===== src/rtl/gw2a_ddr3_rdlvl_pkg.sv =====
// rtl/gw2a_ddr3_rdlvl_pkg.sv - shared ddr3 PHY constants for DQS read levelling
// FSM encoding, default training pattern, DQS direction codes and centre arithmetic.
package gw2a_ddr3_rdlvl_pkg;

  localparam logic [3:0] ST_IDLE   = 4'd0;
  localparam logic [3:0] ST_LOAD   = 4'd1;
  localparam logic [3:0] ST_REQ    = 4'd2;
  localparam logic [3:0] ST_WAIT   = 4'd3;
  localparam logic [3:0] ST_CHECK  = 4'd4;
  localparam logic [3:0] ST_MOVE   = 4'd5;
  localparam logic [3:0] ST_SETTLE = 4'd6;
  localparam logic [3:0] ST_CENTER = 4'd7;
  localparam logic [3:0] ST_NEXT   = 4'd8;
  localparam logic [3:0] ST_DONE   = 4'd9;
  localparam logic [3:0] ST_FAIL   = 4'd10;

  localparam logic [31:0] RDLVL_PATTERN = 32'h55AA_55AA;

  localparam logic DQS_DIR_INC = 1'b0;
  localparam logic DQS_DIR_DEC = 1'b1;

  // Midpoint of the passing window, truncated toward the first passing step.
  function automatic logic [7:0] rdlvl_centre(input logic [7:0] first, input logic [7:0] last);
    logic [7:0] span;
    span = last - first;
    return first + (span >> 1);
  endfunction

endpackage


===== src/rtl/gw2a_ddr3_rdlvl_if.sv =====
// rtl/gw2a_ddr3_rdlvl_if.sv - pattern-read handshake and DQS delay control bundle
// master = levelling controller, slave = PHY / read datapath.
interface gw2a_ddr3_rdlvl_if #(
  parameter int LANES = 2,
  parameter int WIDTH = 32
);
  logic                     rd_req;
  logic                     rd_ack;
  logic                     rd_valid;
  logic [WIDTH*LANES-1:0]   rd_data;
  logic [LANES-1:0]         dqs_rloadn;
  logic [LANES-1:0]         dqs_rmove;
  logic                     dqs_rdir;

  modport master (
    output rd_req, dqs_rloadn, dqs_rmove, dqs_rdir,
    input  rd_ack, rd_valid, rd_data
  );

  modport slave (
    input  rd_req, dqs_rloadn, dqs_rmove, dqs_rdir,
    output rd_ack, rd_valid, rd_data
  );
endinterface


===== src/rtl/gw2a_ddr3_rdlvl.sv =====
// rtl/gw2a_ddr3_rdlvl.sv - per-lane DQS read-delay sweep and centring
// Sweeps each lane's delay upward, finds the passing window, then backs off to its centre.
module gw2a_ddr3_rdlvl
  import gw2a_ddr3_rdlvl_pkg::*;
#(
  parameter int          LANES     = 2,
  parameter int          WIDTH     = 32,
  parameter logic [31:0] PATTERN   = RDLVL_PATTERN,
  parameter int          MAX_STEPS = 128,
  parameter int          SETTLE    = 8,
  parameter int          TIMEOUT   = 255
) (
  input  logic                 clock,
  input  logic                 reset_n,
  input  logic                 start,
  output logic                 busy,
  output logic                 done,
  output logic                 fail,
  output logic [8*LANES-1:0]   tap_out,
  gw2a_ddr3_rdlvl_if.master    phy
);

  localparam int          LW           = (LANES > 1) ? $clog2(LANES) : 1;
  localparam logic [7:0]  STEP_LAST    = 8'(MAX_STEPS - 1);
  localparam logic [15:0] SETTLE_LAST  = 16'(SETTLE - 1);
  localparam logic [15:0] TIMEOUT_LAST = 16'(TIMEOUT - 1);
  localparam logic [WIDTH-1:0] PAT_W   = WIDTH'(PATTERN);

  logic [3:0]         state_q, state_d;
  logic [LW-1:0]      lane_q, lane_d;
  logic [7:0]         step_q, step_d, first_q, first_d, last_q, last_d;
  logic               seen_q, seen_d, centring_q, centring_d;
  logic [15:0]        cnt_q, cnt_d;
  logic [WIDTH-1:0]   data_q, data_d;
  logic               busy_q, busy_d, done_q, done_d, fail_q, fail_d;
  logic [8*LANES-1:0] tap_q, tap_d;

  logic [7:0]         centre;
  logic               pass;
  logic [LANES-1:0]   lane_oh;

  assign centre  = rdlvl_centre(first_q, last_q);
  assign pass    = (data_q == PAT_W);
  assign lane_oh = LANES'(1) << lane_q;

  always_comb begin
    state_d    = state_q;
    lane_d     = lane_q;
    step_d     = step_q;
    first_d    = first_q;
    last_d     = last_q;
    seen_d     = seen_q;
    centring_d = centring_q;
    cnt_d      = cnt_q;
    data_d     = data_q;
    busy_d     = busy_q;
    done_d     = done_q;
    fail_d     = fail_q;
    tap_d      = tap_q;
    case (state_q)
      ST_IDLE: if (start) begin
        busy_d  = 1'b1;
        done_d  = 1'b0;
        fail_d  = 1'b0;
        lane_d  = '0;
        state_d = ST_LOAD;
      end
      ST_LOAD: begin
        step_d     = '0;
        seen_d     = 1'b0;
        centring_d = 1'b0;
        cnt_d      = '0;
        state_d    = ST_SETTLE;
      end
      ST_SETTLE: begin
        if (cnt_q == SETTLE_LAST) begin
          cnt_d   = '0;
          state_d = centring_q ? ST_CENTER : ST_REQ;
        end else begin
          cnt_d = cnt_q + 16'd1;
        end
      end
      ST_REQ: if (phy.rd_ack) begin
        cnt_d   = '0;
        state_d = ST_WAIT;
      end
      ST_WAIT: begin
        if (phy.rd_valid) begin
          data_d  = phy.rd_data[int'(lane_q)*WIDTH +: WIDTH];
          state_d = ST_CHECK;
        end else if (cnt_q == TIMEOUT_LAST) begin
          state_d = ST_FAIL;
        end else begin
          cnt_d = cnt_q + 16'd1;
        end
      end
      ST_CHECK: begin
        if (pass) begin
          seen_d = 1'b1;
          last_d = step_q;
          if (!seen_q) first_d = step_q;
        end
        // The window is closed by the first failing step after any pass.
        if (!pass && seen_q) begin
          centring_d = 1'b1;
          state_d    = ST_CENTER;
        end else if (step_q == STEP_LAST) begin
          if (pass || seen_q) begin
            centring_d = 1'b1;
            state_d    = ST_CENTER;
          end else begin
            state_d = ST_FAIL;
          end
        end else begin
          state_d = ST_MOVE;
        end
      end
      ST_MOVE: begin
        step_d  = centring_q ? step_q - 8'd1 : step_q + 8'd1;
        cnt_d   = '0;
        state_d = ST_SETTLE;
      end
      ST_CENTER: begin
        if (step_q == centre) begin
          tap_d[int'(lane_q)*8 +: 8] = centre;
          state_d = ST_NEXT;
        end else begin
          state_d = ST_MOVE;
        end
      end
      ST_NEXT: begin
        centring_d = 1'b0;
        if (lane_q == LW'(LANES - 1)) begin
          state_d = ST_DONE;
        end else begin
          lane_d  = lane_q + LW'(1);
          state_d = ST_LOAD;
        end
      end
      ST_DONE: begin
        done_d  = 1'b1;
        busy_d  = 1'b0;
        state_d = ST_IDLE;
      end
      ST_FAIL: begin
        fail_d     = 1'b1;
        busy_d     = 1'b0;
        centring_d = 1'b0;
        state_d    = ST_IDLE;
      end
      default: state_d = ST_IDLE;
    endcase
  end

  always_ff @(posedge clock or negedge reset_n) begin
    if (!reset_n) begin
      state_q    <= ST_IDLE;
      lane_q     <= '0;
      step_q     <= '0;
      first_q    <= '0;
      last_q     <= '0;
      seen_q     <= 1'b0;
      centring_q <= 1'b0;
      cnt_q      <= '0;
      data_q     <= '0;
      busy_q     <= 1'b0;
      done_q     <= 1'b0;
      fail_q     <= 1'b0;
      tap_q      <= '0;
    end else begin
      state_q    <= state_d;
      lane_q     <= lane_d;
      step_q     <= step_d;
      first_q    <= first_d;
      last_q     <= last_d;
      seen_q     <= seen_d;
      centring_q <= centring_d;
      cnt_q      <= cnt_d;
      data_q     <= data_d;
      busy_q     <= busy_d;
      done_q     <= done_d;
      fail_q     <= fail_d;
      tap_q      <= tap_d;
    end
  end

  // Strobes decode straight from state so an async reset cannot leave a pulse behind.
  assign phy.rd_req     = (state_q == ST_REQ);
  assign phy.dqs_rloadn = (state_q == ST_LOAD) ? ~lane_oh : '1;
  assign phy.dqs_rmove  = (state_q == ST_MOVE) ? lane_oh : '0;
  assign phy.dqs_rdir   = centring_q ? DQS_DIR_DEC : DQS_DIR_INC;

  assign busy    = busy_q;
  assign done    = done_q;
  assign fail    = fail_q;
  assign tap_out = tap_q;

endmodule


===== src/flat_wrapper.sv =====
// flat-port wrapper written by rule: the top's interface ports become plain ports
module gw2a_ddr3_rdlvl_flat import gw2a_ddr3_rdlvl_pkg::*;
#(
  parameter int          LANES     = 2,
  parameter int          WIDTH     = 32,
  parameter logic [31:0] PATTERN   = RDLVL_PATTERN,
  parameter int          MAX_STEPS = 128,
  parameter int          SETTLE    = 8,
  parameter int          TIMEOUT   = 255
)
  (clock, reset_n, start, busy, done, fail, tap_out, phy_rd_req, phy_dqs_rloadn, phy_dqs_rmove, phy_dqs_rdir, phy_rd_ack, phy_rd_valid, phy_rd_data);
  gw2a_ddr3_rdlvl_if #(.LANES(LANES), .WIDTH(WIDTH)) phy_i ();
  input  logic clock;
  input  logic reset_n;
  input  logic start;
  output logic busy;
  output logic done;
  output logic fail;
  output logic [8*LANES-1:0] tap_out;
  output wire logic [$bits(phy_i.rd_req)-1:0] phy_rd_req;
  output wire logic [$bits(phy_i.dqs_rloadn)-1:0] phy_dqs_rloadn;
  output wire logic [$bits(phy_i.dqs_rmove)-1:0] phy_dqs_rmove;
  output wire logic [$bits(phy_i.dqs_rdir)-1:0] phy_dqs_rdir;
  input wire logic [$bits(phy_i.rd_ack)-1:0] phy_rd_ack;
  input wire logic [$bits(phy_i.rd_valid)-1:0] phy_rd_valid;
  input wire logic [$bits(phy_i.rd_data)-1:0] phy_rd_data;
  assign phy_rd_req = phy_i.rd_req;
  assign phy_dqs_rloadn = phy_i.dqs_rloadn;
  assign phy_dqs_rmove = phy_i.dqs_rmove;
  assign phy_dqs_rdir = phy_i.dqs_rdir;
  assign phy_i.rd_ack = phy_rd_ack;
  assign phy_i.rd_valid = phy_rd_valid;
  assign phy_i.rd_data = phy_rd_data;
  gw2a_ddr3_rdlvl #(.LANES(LANES), .WIDTH(WIDTH), .PATTERN(PATTERN), .MAX_STEPS(MAX_STEPS), .SETTLE(SETTLE), .TIMEOUT(TIMEOUT)) u_core (.clock(clock), .reset_n(reset_n), .start(start), .busy(busy), .done(done), .fail(fail), .tap_out(tap_out), .phy(phy_i));
endmodule

===== config.mk =====
export PLATFORM = ihp-sg13g2
export DESIGN_NAME = gw2a_ddr3_rdlvl_flat
export DESIGN_NICKNAME = d
export VERILOG_FILES = /design/src/rtl/gw2a_ddr3_rdlvl_pkg.sv /design/src/rtl/gw2a_ddr3_rdlvl_if.sv /design/src/rtl/gw2a_ddr3_rdlvl.sv /design/src/flat_wrapper.sv
export SDC_FILE = /design/constraint.sdc
export NUM_CORES = 1
export LEC_CHECK = 0
export BUFFER_PORTS_ARGS = -buffer_cell sg13g2_buf_2
export CELL_PAD_IN_SITES_DETAIL_PLACEMENT = 0
export CELL_PAD_IN_SITES_GLOBAL_PLACEMENT = 2
export CORE_ASPECT_RATIO = 1.75
export CORE_UTILIZATION = 34
export DETAILED_ROUTE_END_ITERATION = 8
export PLACE_DENSITY = 0.82
export SYNTH_ARGS = -nofsm -noshare
export SYNTH_HDL_FRONTEND = slang
export SYNTH_SLANG_ARGS = --single-unit

===== constraint.sdc =====
create_clock -name clock -period 2.2 [get_ports clock]
set_clock_uncertainty 0.15 [all_clocks]
set_input_delay 0 -clock clock [delete_from_list [all_inputs] [get_ports clock]]
set_output_delay 0 -clock clock [all_outputs]
set_load 0.005 [all_outputs]

Word-level counts from Yosys, hierarchy flattened. Cells that the tools add are included.

Register bits: 98. Logic and storage cells: 113. Output and inout bits: 25.

Multiplexer cells: 36. Equal/unequal tests: 24. Reductions and logical operators: 27. $add $sub $neg: 7. Bitwise gates (word level): 2. Shifts and indexed selects: 4.

Operators by type and width (number): 16-bit two-way mux (4); 16-bit case mux with 4 select lines (1); 64-bit by 7-bit variable part select with 32-bit output (1); 4-bit two-way mux (10); 4-bit negator with 33-bit output (1); 8-bit by 33-bit variable shift with 16-bit output, first input constant (1); 8-bit by 33-bit variable part select with 16-bit output (1); 32-bit by 31-bit equality test with 1-bit output, second input constant (1); 4-bit case mux with 8 select lines (1); 16-bit by 1-bit adder with 16-bit output, second input constant (1); 16-bit bitwise mux (1); 16-bit by 3-bit equality test with 1-bit output, second input constant (1); 16-bit by 8-bit equality test with 1-bit output, second input constant (1); 4-bit by 3-bit equality test with 1-bit output, second input constant (4); 8-bit case mux with 2 select lines (1); 2-bit AND reduction (8); 2-bit nonzero test (7); 4-bit equality test, second input constant (3); 1-bit case mux with 2 select lines (6); 8-bit by 1-bit adder with 8-bit output, second input constant (1); 8-bit by 7-bit adder with 8-bit output (1); 4-bit by 2-bit equality test with 1-bit output, second input constant (2); 8-bit by 7-bit equality test with 1-bit output, second input constant (1); 8-bit equality test (1); 24 further kinds (40).

Longest topological paths before layout. Gate-level depths: netlist of run 1.

Depth after elaboration: 6. Depth in mapped cells: 16.

Worst setup path after synthesis of run 1. OpenSTA, ideal clock, no wires.

Path kind: flip-flop to flip-flop. From: register u_core.last_q[3]. To: register u_core.tap_q[0] (netlist: u_core.tap_out[0]). Data arrival time: 2.109 ns. Cell stages (with the launch flop): 16. Buffers on the path: 3. Setup slack: -0.177 ns. Library setup time: 0.118 ns. Cell sequence: dfrbpq_1 > buf_8 > nand2b_1 > nand2_2 > a221oi_1 > o21ai_1 > a221oi_1 > mux2_1 > xnor2_1 > xnor2_1 > or2_1 > a221oi_1 > buf_2 > nand3_1 > buf_4 > mux2_1.

Word-level cells in the longest chain between the ends: 4. Elaborated cells on any way between the ends: 6. Those cells by class: add/sub (2); eq/ne (1); shift (1); mux (1); reduce/logical (1).

Ends and longest elaborated chain: from (decl) (line gw2a_ddr3_rdlvl.sv:31) `logic [7:0] step_q, step_d, first_q, first_d, last_q, last_d;`; from (signal assigned) (line gw2a_ddr3_rdlvl.sv:175) `last_q <= last_d;`; 8-bit subtractor (*) (line gw2a_ddr3_rdlvl_pkg.sv:25) `span = last - first;`; 8-bit by 7-bit adder with 8-bit output (*) (line gw2a_ddr3_rdlvl_pkg.sv:26) `return first + (span >> 1);`; 8-bit by 33-bit variable part select with 16-bit output or 8-bit equality test (tied branches) (line gw2a_ddr3_rdlvl.sv:125, gw2a_ddr3_rdlvl.sv:124); 16-bit bitwise mux or 2-bit AND reduction (tied branches); to (signal assigned) (line gw2a_ddr3_rdlvl.sv:183) `tap_q <= tap_d;`; to (decl) (line gw2a_ddr3_rdlvl.sv:36) `logic [8*LANES-1:0] tap_q, tap_d;`.

Mark *: on every way between the ends. The rest lies on a longest branch, timed or not. A chain may end at the register's enable or synchronous reset.

Worst setup path in the final report of run 1.
From: register u_core.last_q[2]. To: register u_core.tap_q[4] (netlist: u_core.tap_out[4]).

Same word-level chain as after synthesis.

==> results of run 1 <==
## worst min path at each step
| stage | to | slack (ns) | cells past startpoint |
|---|---|---|---|
| finish | u_core.state_q[3] | 0.04 | 5 |
| global route | u_core.cnt_q[1] | 0.06 | 6 |
| CTS | u_core.state_q[3] | 0.03 | 5 |
| detailed placement | u_core.data_q[27] | 0.07 | 3 |
| global placement | u_core.data_q[27] | 0.07 | 3 |
| floorplan | u_core.busy | -0.05 | 0 |
## flip-flops by register name (all words and copies together) (netlist names)
register / flops
u_core.cnt_q: 16
u_core.first_q: 8
u_core.lane_q: 1
u_core.step_q: 8
u_core.tap_out: 16
u_core.busy: 1
u_core.fail: 1
u_core.seen_q: 1
u_core.done: 1
u_core.state_q: 4
u_core.centring_q: 1
u_core.data_q: 32
u_core.last_q: 8
## cell type report
type / instances / share of cell area (%)
Sequential cell: 98 / 34.4
Inverter: 25 / 0.973
Clock buffer: 17 / 5.36
Multi-Input combinational cell: 514 / 37.2
Timing Repair Buffer: 302 / 21.5
Clock inverter: 14 / 0.545
## critical path, cell delays in order (launching register included)
cell	delay, ns
dfrbpq_1	0.19
nand2b_1	0.09
buf_1	0.08
nand2_2	0.05
a221oi_1	0.19
o21ai_1	0.12
a221oi_1	0.24
buf_1	0.14
a21oi_2	0.06
xnor2_1	0.16
a21oi_2	0.11
or3_1	0.17
a221oi_1	0.15
buf_2	0.13
nand3_1	0.12
buf_8	0.13
mux2_1	0.14
## timing repair
action	in CTS	in global routing
setup buffers	9	6
pin swaps	15	20
gates resized for setup	9	5
hold buffers	67	0
endpoints found under the hold margin	56	0
gates cloned	0	0
setup endpoints to repair	19	19
## layer usage
metal	GRT usage (%)	vias to the layer above	share of wire [%]
Metal5	0	-	0
Metal4	0.0900	0	3.7
Metal3	9.19	140	37
Metal2	20.5	2511	60
Metal1	-	3010	-
## stage by stage
step	hold slack, ns	std cells	area (µm²)
global placement	0.0743	859	11900
floorplan	-0.0530	686	10500
finish	0.0443	970	14000
global route	0.0607	970	14000
detailed placement	0.0723	859	11900
CTS	0.0275	965	13900
## power groups by stage
stage	clock network, mW	logic, mW	registers [mW]
6_report	1.66	1.60	3.04
5_1_grt	1.77	1.79	3.07
3_3_place_gp	0	1.27	3.05
4_1_cts	1.70	1.60	3.04
3_5_place_dp	0	1.29	3.06
2_1_floorplan	0	0.921	2.98
## placed cells by master, fill, tap and decap left out
master         count
nand2b_1          19
xnor2_1           24
and2_1            42
o21ai_1           71
and3_2             1
buf_2            100
and3_1             1
nor2_2             1
nor3_1            19
dfrbpq_1          93
nor3_2             2
nand3b_1           5
nand3_1           15
nor4_1            11
xor2_1             6
nor2b_2            3
a21oi_2            4
a21o_1            11
a221oi_1          12
buf_8              2
or2_1              7
or3_1              6
nand4_1            9
inv_1             39
nand2_1           76
dlygate4sd3_1     67
nor2b_1           14
nand2b_2           1
nand2_2            2
and4_1             3
nor2_1            42
buf_4              2
mux2_1            33
a21oi_1           60
buf_1            132
a22oi_1           14
dfrbpq_2           5
buf_16            16
## kinds of logic (layout without fill, tap and decap cells)
| kind of cell | Yosys count | in the layout | share of synthesized area, % |
|---|---|---|---|
| buffers and inverters | 74 | 358 | 5.31 |
| AO/OA/AOI/OAI | 172 | 172 | 16.1 |
| multiplexers | 33 | 33 | 5.69 |
| flip-flops | 98 | 98 | 45.6 |
| AND/OR/NAND/NOR | 279 | 279 | 23.2 |
| XOR/XNOR | 30 | 30 | 4.14 |
==> impl_metrics.csv, run 1 <==
group,metric,value,unit
setup_path,reg2reg_depth,16,
sta,hold_viol,0,
setup_path,r2r-end,"u_core.tap_out[4]",
power,pwr-share-clk,26.4,%
power,power.total,6.30,mW
min_path,holdCritPathClass,"in2reg",
drt,route.metal3.wl,8630,µm
power,p_int,4.77,mW
synth,synth_area,10500,µm²
synth,synth_seq_area_share,45.6,%
finish,multi_input_area,5200,µm²
clocking,clk_pin_slew,0.03,ns
floorplanning,nWellTaps,0,
synth,synth_top_area_share,45.6,%
place,port_buffers,93,
place,globalplace.congestion,0.547,
global_route,overflow,0,
floorplanning,die_w,168,µm
synth,yosysTopAreaCell,"dfrbpq_1",
drt,drt-pass1-iter-count,4,
sta,fin_tns_setup,-5.93,ns
floorplanning,rows,61,
drt,drt_wl_total,23600,µm
clocking,cts-root-buf,"buf_8",
floorplanning,start_util,34.4,%
status,violations,"max-fanout violations, negative setup slack",
sta,tightest_slew,0.288,ns
setup_path,crit_start,"u_core.last_q[2]",
power,p_switching,1.52,mW
synth,avgSynthCellArea,15.3,µm²
finish,seq_area,4810,µm²
synth,ys_warn_count,1,
setup_path,r2r_setup_slack,-0.34,ns
synth,synthTopCellsByCount,"dfrbpq_1 (98), nand2_1 (77), o21ai_1 (71)",
setup_path,required,2.23,ns
synth,synth_nets,755,
finish,nFillCells,1839,
global_route,grt_pass1_wl,36900,µm
global_route,grt_pass1_vias,5558,
setup_path,startpoint_type,"register",
floorplanning,die-area,45000,µm²
synth,synth-seq-cells,98,
sta,setup_viol,19,
setup_path,cp-endpoint,"u_core.tap_out[4]",
setup_path,worstReg2RegStart,"u_core.last_q[2]",
clocking,clk_latency,0.29,ns
global_route,grt_max_degree,17,
status,status,"finished, violations left",
synth,yosysUniqueCellTypes,33,
drt,vias,5661,
sta,period_needed,2.54,ns
finish,area.growth.synth_to_final,32.9,%
drt,post_drt_wl_per_cell,24.3,µm
finish,final_core_utilization,45.8,%
sta,drv_fanout,1,
power,combPwrFrac,25.4,%
power,sw_frac_of_total,24.2,%
clocking,clockBufferDepth,2,
run,cap_violations,0,
floorplanning,core-area,30500,µm²
place,post-place-ws,-0.449,ns
sta,layout_setup_ws,-0.337,ns
drt,wirelength_metal2,14100,µm
drt,post-route-drc-count,0,
clocking,cts_tree,"built",
setup_path,arrival,2.56,ns
drt,vias_per_cell,5.84,
power,powerDensity,450,nW/µm²
global_route,antenna_found_initial,0,
floorplanning,chipHeight,268,µm
power,p_seq_share,48.2,%
sta,period_share,115,%
power,peakVddDrop,4910,µV
synth,synthTopCellsByArea,"dfrbpq_1 (46%), o21ai_1 (6.1%), mux2_1 (5.7%)",
setup_path,crit_fanout,8,
global_route,grtUsageTotal,7.12,%
drt,drtIter0Drc,327,
synth,ys.flop_type,"dfrbpq_1",
synth,yosysMostFrequentCell,"dfrbpq_1",
sta,rsz0062_at_grt,"true",
sta,fmax,394,MHz
drt,ant_nets,0,
place,hpwl,18600,µm
drt,metal4_length,867,µm
floorplanning,num_io_pins,94,
finish,drive_gt1_share,14.3,%
setup_path,critPathKind,"reg2reg",
sta,slew_violations,0,
power,p_leak,1120,nW
clocking,clock-sinks,98,
setup_path,crit_path_end_kind,"register",
min_path,min_from,"phy_rd_ack",
finish,antenna_cells,0,
finish,num-nets-final,1027,
synth,synth_cells,686,
sta,slew_headroom,88.5,%
clocking,cts_made_buffers,17,
clocking,h-tree-depth,4,
Note: power is estimated with default switching activity, not from simulation.
==> inputs of run 2 (changes only) <==
--- a/config.mk
+++ b/config.mk
@@ -11,7 +11,7 @@
 export CORE_ASPECT_RATIO = 1.75
 export CORE_UTILIZATION = 34
 export DETAILED_ROUTE_END_ITERATION = 8
-export PLACE_DENSITY = 0.82
+export PLACE_DENSITY_LB_ADDON = 0.1
 export SYNTH_ARGS = -nofsm -noshare
 export SYNTH_HDL_FRONTEND = slang
 export SYNTH_SLANG_ARGS = --single-unit
==> run 2 against run 1 <==
Against the previous run:
- the flow still finishes with violations (max-fanout violations, negative setup slack)
- setup slack improved by 0.050 ns
- register-to-register slack improved by 0.05 ns
- clock power hardly changed
- non-clock buffer count rose by 11
- design area increased by 0.95%
- flip-flop and latch count unchanged
- sequential share of layout area is 0.32 points lower
- final cell count rose by 1.1%
- combinational power grew 4%
- critical path type unchanged
- highest routed layer unchanged
==> impl_metrics.csv, run 2 (synthesis gave the netlist of run 1 again) <==
group,metric,value,unit
drt,drt_wl_total,24900,µm
drt,vias_per_cell,5.83,
finish,mostFrequentLayoutCells,"buf_1 (133), buf_2 (106), dfrbpq_1 (93)",
global_route,grt_max_degree,17,
sta,setup_viol,19,
status,violations,"max-fanout violations, negative setup slack",
status,status,"finished, violations left",
floorplanning,nWellTaps,0,
clocking,clockBufferDepth,2,
place,globalplace.congestion,0.567,
place,dpl_cell_area,12000,µm²
finish,area.growth.synth_to_final,34.1,%
drt,drt-pass1-iter-count,6,
power,powerDensity,451,nW/µm²
drt,drtIter0Drc,284,
place,place_inst,868,
floorplanning,rows,61,
sta,rsz0062_at_grt,"true",
drt,post_drt_wl_per_cell,25.4,µm
floorplanning,num_io_pins,94,
finish,num-nets-final,1038,
sta,slew_violations,0,
finish,final_common_cell,"buf_1",
clocking,clk_pin_slew,0.03,ns
floorplanning,die-area,45000,µm²
power,p_leak,1110,nW
power,peakVddDrop,4720,µV
min_path,holdCritPathClass,"in2reg",
drt,metal4_length,804,µm
finish,drive_gt1_share,14.8,%
finish,fin_area,14100,µm²
floorplanning,core-area,30500,µm²
floorplanning,die_w,168,µm
global_route,antenna_found_initial,0,
sta,slew_headroom,87.9,%
sta,tightest_slew,0.302,ns
clocking,cts_tree,"built",
drt,wirelength_metal2,15000,µm
drt,route.metal3.wl,9040,µm
place,port_buffers,93,
global_route,grt_pass1_wl,39200,µm
setup_path,arrival,2.52,ns
sta,drv_fanout,1,
setup_path,crit_fanout,8,
finish,largest_reg_flops,32,
finish,antenna_cells,0,
clocking,cts-root-buf,"buf_8",
drt,vias,5718,
global_route,grtUsageTotal,7.62,%
finish,largest_register,"u_core.data_q",
sta,hold_viol,0,
drt,post-route-drc-count,0,
place,hpwl,20100,µm
run,cap_violations,0,
sta,period_share,113,%
global_route,overflow,0,
sta,fmax,402,MHz
global_route,grt_pass1_vias,5832,
drt,ant_nets,0,
clocking,cts_made_buffers,17,
setup_path,crit_path_end_kind,"register",
setup_path,required,2.23,ns
sta,period_needed,2.49,ns
sta,layout_setup_ws,-0.286,ns
clocking,clk_latency,0.30,ns
clocking,h-tree-depth,4,
floorplanning,start_util,34.4,%
floorplanning,chipHeight,268,µm
setup_path,critPathKind,"reg2reg",
setup_path,startpoint_type,"register",
finish,fin_cells,981,
clocking,clock-sinks,98,
-- run 2: cell types whose count changed in the layout (fill, tap and decap cells not counted) --
| cell | previous run | this run |
|---|---|---|
| nor2_2 | 1 | 0 |
| buf_2 | 100 | 106 |
| buf_1 | 132 | 133 |
| a21oi_2 | 4 | 3 |
| nor2_1 | 42 | 43 |
| buf_8 | 2 | 4 |
| a21oi_1 | 60 | 61 |
| dlygate4sd3_1 | 67 | 69 |
-- run 2: repair_timing --
action / in CTS / in global routing
hold buffers: 69 / 0
pin swaps: 11 / 13
gates resized for setup: 14 / 4
setup buffers: 11 / 3
setup endpoints to repair: 19 / 19
endpoints found under the hold margin: 48 / 0
-- run 2: path summary, 6_finish.rpt --
path | from | cells past startpoint | slack (ns) | endpoint
setup / recovery | u_core.last_q[0] | 15 | -0.29 | u_core.tap_out[5]
max in group asynchronous | reset_n | 5 | 1.08 | u_core.first_q[1]
hold / removal | phy_rd_ack | 5 | 0.06 | u_core.state_q[3]
setup reg to reg | u_core.last_q[0] | 15 | -0.29 | u_core.tap_out[5]
min in group asynchronous | reset_n | 2 | 0.16 | u_core.data_q[6]
hold reg to reg | u_core.data_q[29] | 2 | 0.13 | u_core.data_q[29]
-- run 2: stage by stage --
step	setup slack [ns]	TNS [ns]	utilization [%]	hold slack (ns)	total power, mW
CTS	-0.285	-4.97	46.1	0.0315	6.41
detailed placement	-0.427	-7.79	39.2	0.0745	4.39
global placement	-0.406	-7.45	39.2	0.0730	4.37
floorplan	-0.176	-2.76	-	-0.0530	3.90
global route	-0.489	-8.82	46.2	0.0568	6.71
finish	-0.286	-5.14	46.2	0.0564	6.37
-- run 2: final cells by class --
type	count	area, µm²
timing repair buffer	313	3150
multi-input combinational	514	5190
inverter	25	136
clock buffer	17	749
fill	1886	16400
sequential	98	4810
clock inverter	14	76.2
-- run 2: per-layer routing --
| layer | share of wire [%] | vias to the layer above | track usage, % |
|---|---|---|---|
| Metal1 | - | 3031 | - |
| Metal2 | 60 | 2583 | 22.0 |
| Metal3 | 36 | 104 | 9.70 |
| Metal4 | 3.2 | 0 | 0.250 |
| Metal5 | 0 | - | 0 |
-- run 2: critical path, stage by stage (launching register included) --
cell      delay [ns]
dfrbpq_1        0.22
nand2b_1        0.14
nand2_2         0.11
a221oi_1        0.19
o21ai_1         0.11
a221oi_1        0.16
buf_2           0.12
mux2_1          0.17
xnor2_1         0.11
xnor2_1         0.13
or2_1           0.12
a221oi_1        0.12
buf_2           0.12
nand3_1         0.11
buf_8           0.14
mux2_1          0.13
-- run 2: where the power goes --
group | switching (mW) | internal [mW]
Combinational | 0.842 | 0.828
Clock | 0.554 | 1.11
Sequential | 0.154 | 2.88
Total | 1.55 | 4.82
==> inputs of run 3 (changes only) <==
--- a/config.mk
+++ b/config.mk
@@ -12,6 +12,7 @@
 export CORE_UTILIZATION = 34
 export DETAILED_ROUTE_END_ITERATION = 8
 export PLACE_DENSITY_LB_ADDON = 0.1
+export RECOVER_POWER = 100
 export SYNTH_ARGS = -nofsm -noshare
 export SYNTH_HDL_FRONTEND = slang
 export SYNTH_SLANG_ARGS = --single-unit
==> run 3 against run 2 <==
Against the previous run:
- the run still ends with max-fanout violations, negative setup slack unresolved
- flip-flop and latch count did not move
- via count increased by 0.52%
- clock power is essentially flat
- utilization shrank 0.20 points
- sequential power is essentially flat
- register-to-register slack about the same
- combinational power barely moved
- clock-buffer cell count stayed put
==> impl_metrics.csv, run 3 (synthesis gave the netlist of run 1 again) <==
group,metric,value,unit
run,cap_violations,0,
floorplanning,core-area,30500,µm²
setup_path,critPathKind,"reg2reg",
clocking,clock-sinks,98,
global_route,grt_max_degree,17,
global_route,overflow,0,
drt,wirelength_metal2,15000,µm
clocking,clk_pin_slew,0.03,ns
setup_path,crit_fanout,8,
drt,vias,5748,
finish,mostFrequentLayoutCells,"buf_1 (164), dfrbpq_1 (93), nand2_1 (76), buf_2 (76), o21ai_1 (71)",
clocking,cts-root-buf,"buf_8",
setup_path,slowest_stage,"dfrbpq_1",
drt,drt_wl_total,24900,µm
sta,tightest_slew,0.301,ns
finish,fin_cells,981,
floorplanning,rows,61,
place,globalplace.congestion,0.567,
drt,post-route-drc-count,0,
drt,route.metal3.wl,9060,µm
floorplanning,die-area,45000,µm²
power,power.total,6.36,mW
min_path,min_from,"phy_rd_ack",
sta,slew_headroom,88.0,%
min_path,holdPathStages,5,
clocking,h-tree-depth,4,
setup_path,cp_cell_sequence,"nand2b_1 > nand2_2 > a221oi_1 > o21ai_1 > a221oi_1 > buf_2 > mux2_1 > xnor2_1 > xnor2_1 > or2_1 > a221oi_1 > buf_2 > nand3_1 > buf_8 > mux2_1",
drt,vias_per_cell,5.86,
place,place_inst,868,
power,peakVddDrop,4710,µV
drt,drt-pass1-iter-count,4,
global_route,grt_pass1_vias,5832,
finish,drive_gt1_share,11.6,%
power,powerDensity,452,nW/µm²
setup_path,arrival,2.52,ns
clocking,clockBufferDepth,2,
clocking,cts_tree,"built",
status,status,"finished, violations left",
power,p_leak,1110,nW
global_route,antenna_found_initial,0,
sta,rsz0062_at_grt,"true",
finish,num-nets-final,1038,
finish,largest_register,"u_core.data_q",
finish,antenna_cells,0,
finish,nFillCells,1891,
min_path,holdCritPathClass,"in2reg",
sta,period_share,113,%
sta,layout_setup_ws,-0.292,ns
drt,ant_nets,0,
global_route,grtUsageTotal,7.62,%
clocking,clk_latency,0.30,ns
floorplanning,nWellTaps,0,
finish,final_common_cell,"buf_1",
setup_path,max_stage_delay,0.23,ns
setup_path,crit_start,"u_core.last_q[0]",
floorplanning,num_io_pins,94,
drt,post_drt_wl_per_cell,25.4,µm
sta,setup_viol,19,
setup_path,cpMostUsedCell,"a221oi_1",
floorplanning,chipHeight,268,µm
place,port_buffers,93,
sta,fin_tns_setup,-5.24,ns
sta,period_needed,2.49,ns
floorplanning,die_w,168,µm
setup_path,worstReg2RegStart,"u_core.last_q[0]",
place,hpwl,20100,µm
sta,drv_fanout,1,
finish,area.growth.synth_to_final,33.6,%
setup_path,crit_path_end_kind,"register",
finish,final_core_utilization,46.0,%
floorplanning,start_util,34.4,%
drt,drtIter0Drc,294,
finish,largest_reg_flops,32,
setup_path,startpoint_type,"register",
clocking,cts_made_buffers,17,
setup_path,reg2reg_depth,15,
sta,hold_viol,0,
setup_path,r2r_setup_slack,-0.29,ns
drt,metal4_length,786,µm
setup_path,required,2.23,ns
sta,slew_violations,0,
status,violations,"max-fanout violations, negative setup slack",
global_route,grt_pass1_wl,39200,µm
sta,fmax,401,MHz
## run 3: changes by cell type in the layout (fill, tap and decap cells not counted)
cell,previous run,this run
buf_4,2,1
buf_2,106,76
buf_1,133,164
## run 3: final timing paths
path,end
max,u_core.tap_out[5]
min,u_core.state_q[3]
max reg2reg,u_core.tap_out[5]
min reg2reg,u_core.data_q[29]
max in group asynchronous,u_core.first_q[1]
min in group asynchronous,u_core.data_q[6]
## run 3: timing repair
item / 4_1_cts / 5_1_grt
hold endpoints to repair: 48 / 0
hold buffers: 69 / 0
gates resized for setup: 14 / 4
setup buffers: 11 / 3
setup endpoints to repair: 19 / 19
pin swaps: 11 / 13
## run 3: critical path, delay by kind of cell (launching register included)
kind	cells	cell delay (ns)
DFF	1	0.23
buffers and inverters	3	0.38
AOI/OAI and AO/OA	4	0.59
muxes	2	0.30
xor gates and xnor gates	2	0.24
and+or+nand+nor	4	0.48
## run 3: area by class of cell
type / instances / area (µm²) / area share, %
clock inverters: 14 / 76.2 / 0.542
multi-input cells: 514 / 5190 / 36.9
inverters: 25 / 136 / 0.968
repair buffers: 313 / 3090 / 22.0
flip-flops and latches: 98 / 4810 / 34.2
clock buffers: 17 / 749 / 5.33
## run 3: per-stage QoR
step                      hold WS, ns  setup WS, ns  cell area, µm²
after floorplan               -0.0530        -0.176           10500
after global placement         0.0730        -0.406           12000
after detailed placement       0.0745        -0.427           12000
after CTS                      0.0315        -0.285           14100
after global routing           0.0568        -0.489           14100
final                          0.0484        -0.292           14100
## run 3: where the power goes
part           total [mW]  switching (mW)  internal (mW)
Combinational        1.65           0.839          0.816
Clock                1.66           0.555           1.11
Sequential           3.04           0.154           2.88
Total                6.36            1.55           4.81
## run 3: layer usage
layer	up-vias	share of wire [%]	GRT usage [%]
Metal1	3032	-	-
Metal2	2613	60	22.0
Metal3	103	36	9.70
Metal4	0	3.2	0.250
Metal5	-	0	0
